[config.mk]
export PLATFORM = asap7
export DESIGN_NAME = reg_file
export DESIGN_NICKNAME = d
export VERILOG_FILES = /design/src/rtl/reg_file_pkg.sv /design/src/rtl/reg_file_bypass.sv /design/src/rtl/reg_file.sv
export SDC_FILE = /design/constraint.sdc
export NUM_CORES = 2
export LEC_CHECK = 0
export BUFFER_PORTS_ARGS = -buffer_cell BUFx4_ASAP7_75t_R
export CORE_AREA = 2.5 2.5 40.3 40.5
export CORNER = TC
export CTS_BUF_LIST = BUFx16f_ASAP7_75t_R
export CTS_CLUSTER_DIAMETER = 5
export DETAILED_ROUTE_END_ITERATION = 10
export DIE_AREA = 0 0 42.8 43
export GPL_ROUTABILITY_DRIVEN = 0
export GPL_TIMING_DRIVEN = 1
export HOLD_SLACK_MARGIN = 5.0
export PLACE_DENSITY_LB_ADDON = 0.25
export SLEW_MARGIN = 20
export SYNTH_ARGS = -nofsm -noshare
export SYNTH_HDL_FRONTEND = slang
export SYNTH_SLANG_ARGS = --single-unit
[constraint.sdc]
# times in ps, capacitances in fF
create_clock -name clk -period 440 [get_ports clk]
set_input_delay 88 -clock clk [delete_from_list [all_inputs] [get_ports clk]]
set_output_delay 88 -clock clk [all_outputs]
set_load 5 [all_outputs]
[src/rtl/reg_file_pkg.sv]
// Shared register-file definitions: word size, register-number width and
// the architecturally special register numbers.
package reg_file_pkg;
    localparam int WORD_SIZE = 32;
    localparam int REG_NUM_W = 5;

    typedef logic [REG_NUM_W-1:0] reg_num_t;

    localparam reg_num_t REG_ZERO = 5'd0;
    // Link register; the write-back select stage also picks this for jal.
    localparam reg_num_t REG_RA   = 5'd31;
endpackage

[src/rtl/reg_file_bypass.sv]
// One read port: selects the in-flight write-back value over stored state
// when the destination matches, except while reset is asserted.
module reg_file_bypass #(
    parameter int DATA_W = 32,
    parameter int ADDR_W = 5
) (
    input  logic              rst,
    input  logic [ADDR_W-1:0] read_num,
    input  logic [DATA_W-1:0] stored_data,
    input  logic              reg_write,
    input  logic [ADDR_W-1:0] write_num,
    input  logic [DATA_W-1:0] write_data,
    output logic [DATA_W-1:0] read_data
);
    logic hit;

    assign hit       = !rst && reg_write && (write_num != '0) && (write_num == read_num);
    assign read_data = hit ? write_data : stored_data;
endmodule

[src/rtl/reg_file.sv]
// 32-entry MIPS GPR file: two bypassed combinational read ports, one write
// port, committed-write counter. Define REG_FILE_DEBUG_EN for the debug port.
module reg_file
    import reg_file_pkg::*;
#(
    parameter int DATA_W = WORD_SIZE,
    parameter int ADDR_W = REG_NUM_W,
    parameter int CNT_W  = 32
) (
    input  logic              clk,
    input  logic              rst,
    input  logic              reg_write,
    input  logic [ADDR_W-1:0] write_num,
    input  logic [DATA_W-1:0] write_data,
    input  logic [ADDR_W-1:0] rs_num,
    input  logic [ADDR_W-1:0] rt_num,
    output logic [DATA_W-1:0] rs_data,
    output logic [DATA_W-1:0] rt_data,
`ifdef REG_FILE_DEBUG_EN
    input  logic [ADDR_W-1:0] dbg_num,
    output logic [DATA_W-1:0] dbg_data,
    output logic [ADDR_W-1:0] last_write,
`endif
    output logic [CNT_W-1:0]  wr_count
);
    localparam int DEPTH = 2 ** ADDR_W;
    localparam int PORTS = 2;

    logic [DEPTH-1:0][DATA_W-1:0]  mem;
    logic [PORTS-1:0][ADDR_W-1:0]  rd_num;
    logic [PORTS-1:0][DATA_W-1:0]  rd_stored;
    logic [PORTS-1:0][DATA_W-1:0]  rd_data;
    logic                          commit;

    assign commit = reg_write && (write_num != '0);

    always_ff @(posedge clk) begin
        if (rst) begin
            mem      <= '0;
            wr_count <= '0;
`ifdef REG_FILE_DEBUG_EN
            last_write <= '0;
`endif
        end else if (commit) begin
            mem[write_num] <= write_data;
            wr_count       <= wr_count + CNT_W'(1);
`ifdef REG_FILE_DEBUG_EN
            last_write     <= write_num;
`endif
        end
    end

    assign rd_num = {rt_num, rs_num};

    genvar p;
    generate
        for (p = 0; p < PORTS; p++) begin : g_port
            // $0 reads as zero even before the first reset clears storage.
            assign rd_stored[p] = (rd_num[p] == '0) ? '0 : mem[rd_num[p]];

            reg_file_bypass #(.DATA_W(DATA_W), .ADDR_W(ADDR_W)) u_byp (
                .rst        (rst),
                .read_num   (rd_num[p]),
                .stored_data(rd_stored[p]),
                .reg_write  (reg_write),
                .write_num  (write_num),
                .write_data (write_data),
                .read_data  (rd_data[p])
            );
        end
    endgenerate

    assign rs_data = rd_data[0];
    assign rt_data = rd_data[1];

`ifdef REG_FILE_DEBUG_EN
    assign dbg_data = (dbg_num == '0) ? '0 : mem[dbg_num];
`endif
endmodule

==> results_dict.tcl <==
set metrics [dict create \
    status "finished with violations" \
    failed_checks "setup timing" \
    yosys_warnings 1 \
    synth-main-ff-cell "DFFHQNx1" \
    relSlewSlack 0.154 \
    netlist-cell-type-count 39 \
    num_vias 82400 \
    critPathKind "in2out" \
    final_cell_mix "OA211x2, AO21x1, NAND2x1" \
    clock_path_buffers 3 \
    path_depth 11 \
    drt_iter0_drc 2676 \
    cts_sinks 1024 \
    cp-endpoint "rt_data[15]" \
    path_buf_inv 8 \
    clk_latency_ps 106 \
    startpoint_type "input pin" \
    die_h_um 43 \
    syn-instance-count 7450 \
    layout.nets 7715 \
    cts_hold_buf 0 \
    worst_slew_pin_slew_ps 271 \
    synth_nets 7500 \
    wirelength_mm 32.2 \
    detailed_place_hpwl_mm 19.8 \
    final_common_cell "OA211x2" \
    grt_pass1_vias 67900 \
    synth_top_area_frac 0.334 \
    port_buffers 145 \
    dr_wl_m4_mm 7.20 \
    yosysTopAreaCell "DFFHQNx1" \
    diodes 0 \
    area_growth_pct 15.3 \
    fmax_mhz 2000 \
    wl_m2_mm 8.33 \
    grt_pass1_wl_mm 43.9 \
    crit_path_frequent_cell "BUFx6f" \
    htreeDepth 4 \
    slowest_stage "NOR2x2" \
    wl_per_cell_um 3.96 \
    dieWidth_um 42.8 \
    layout_setup_ws_ps -58.9 \
    viasPerCell 10.1 \
    synth_area_um2 893 \
    ys_async_sr_fraction 0 \
    tritoncts "built" \
    grt_util_all_layers 0.195 \
    top_layer_used "M7" \
    finish.utilization 0.722 \
    crit_chain "BUFx16f, BUFx12f, BUFx6f, INVx6, BUFx3, AND4x1, NOR2x2, BUFx3, BUFx6f, AO32x1, BUFx6f" \
    drive_gt1_frac 0.427 \
    ios 146 \
    r2r_setup_slack_ps 97 \
    slowest_delay_ps 42 \
    vdd_drop_max_mv 6.62 \
    cts_root_buf "BUFx16f" \
    hold_viol_final 0 \
    final_max_slew_viol_count 0 \
    rows 140 \
    worst-endpoint-arrival_ps 411 \
    r2r-start "wr_count[5]$_SDFFE_PP0P_" \
    firstDrtPassIters 5 \
    required_ps 352 \
    ys_ff_latch 1024 \
    setup_viol 64 \
    period_minus_slack_ps 499 \
    initial_core_util 0.626 \
    r2r_cells 6 \
    synthTopCellsByArea "DFFHQNx1, OA211x2, AO21x1" \
    dieArea_um2 1840 \
    rsz0062_at_grt "yes" \
    r2r_end "wr_count[23]$_SDFFE_PP0P_" \
    cts.clk_slew.worst_paths_ps 11 \
    post-place-ws_ps -72.0 \
    p_per_area_nw_per_um2 8050 \
    synth_seq_area_share 0.334 \
    endpoint_kind "primary output" \
    timing.final.crit_share 1.13 \
    overflow 0 \
    startpoint "rt_num[0]" \
    syn_area_per_cell_um2 0.120 \
    antenna_left 0 \
    hp-class "in2reg" \
    leakage_nw 1070 \
    wl_m3_mm 14.8 \
    max_cap_violations 0 \
    whs_path_depth 3 \
    route.detailed.drc 0 \
    grt_max_degree 221 \
    crit_path_max_fanout 8 \
    cts_made_buffers 145 \
    fillers 6794 \
    skew_ps 9.20 \
    coreArea_um2 1430 \
    path_delay_family "buffers and inverters" \
    holdWs_ps 26.3 \
]
[cell families (layout without fill, tap and decap cells)]
group                  count (synthesis)  after routing  synth area share
AO/OA/AOI/OAI                       3085           3085             0.375
XOR/XNOR                              32             32           0.00579
buffers and inverters               1457           1791             0.101
flip-flops                          1024           1024             0.334
AND/OR/NAND/NOR                     1852           1854             0.183
[cells in the mapped netlist, types with 39 or more instances]
master and n:
AO32x1 41, DFFHQNx1 1024, AND3x1 73, INVx1 582, BUFx3 52, OR3x1 195
OAI21x1 39, AOI22x1 55, BUFx2 813, AND2x2 311, AO21x1 1093, OA21x2 88
OA211x2 1604, NAND2x1 1063, OR4x1 43, AO221x1 72, NOR2x1 134
[power by group]
group	internal, W	switching [W]
Sequential	0.00284	0.0000285
Combinational	0.000603	0.000685
Clock	0.00257	0.00156
[worst min-delay path: cells and delay by family]
family                 cells  cell delay, ps
buffers and inverters      2              45
AO/OA/AOI/OAI              1              10
[metrics by stage]
step,TNS [ps],std cells,instance area [um2],power [W]
after floorplan,0,7450,893,0.00377
after global placement,-3278,7682,925,0.00406
after detailed placement,-3212,7682,925,0.00407
after CTS,-1726,8072,1010,0.00818
after global routing,-2346,8137,1030,0.00838
final,-2592,8137,1030,0.00829
[worst min path at each step]
| stage | startpoint | endpoint | slack [ps] |
|---|---|---|---|
| after floorplan | wr_count[3]$_SDFFE_PP0P_ | wr_count[3]$_SDFFE_PP0P_ | 67 |
| after global placement | wr_count[3]$_SDFFE_PP0P_ | wr_count[3]$_SDFFE_PP0P_ | 71 |
| after detailed placement | wr_count[3]$_SDFFE_PP0P_ | wr_count[3]$_SDFFE_PP0P_ | 72 |
| after CTS | rst | wr_count[30]$_SDFFE_PP0P_ | 12 |
| after global routing | rst | wr_count[30]$_SDFFE_PP0P_ | 21 |
| final | rst | wr_count[30]$_SDFFE_PP0P_ | 26 |
[routing by layer]
| metal | GRT usage | vias up |
|---|---|---|
| M1 | - | 27000 |
| M2 | 0.409 | 43300 |
| M3 | 0.380 | 10500 |
| M4 | 0.0989 | 1504 |
| M5 | 0.0647 | 127 |
| M6 | 0.00428 | 8 |
| M7 | 0.00123 | - |
[cell type report]
type                            count  area, um2  share of cell area
Multi-Input combinational cell   4971        506               0.492
Clock buffer                      158       50.7              0.0492
Timing Repair Buffer              938        124               0.121
Inverter                          583       26.0              0.0252
Clock inverter                    110       13.3              0.0129
Sequential cell                  1024        299               0.290
Timing Repair inverter              2      0.437            0.000425
Tap cell                          351       10.2             0.00994
[sequential cells by signal, indices dropped and copies added, names as in the netlist]
name / cells
wr_count: 32
mem: 992
[timing repair]
action,CTS,global route
resized for setup,316,136
setup buffers,100,44
cloned,22,21
endpoints found under the setup margin,64,64
pin swaps,162,82
Note: power is estimated with default switching activity, not from simulation.
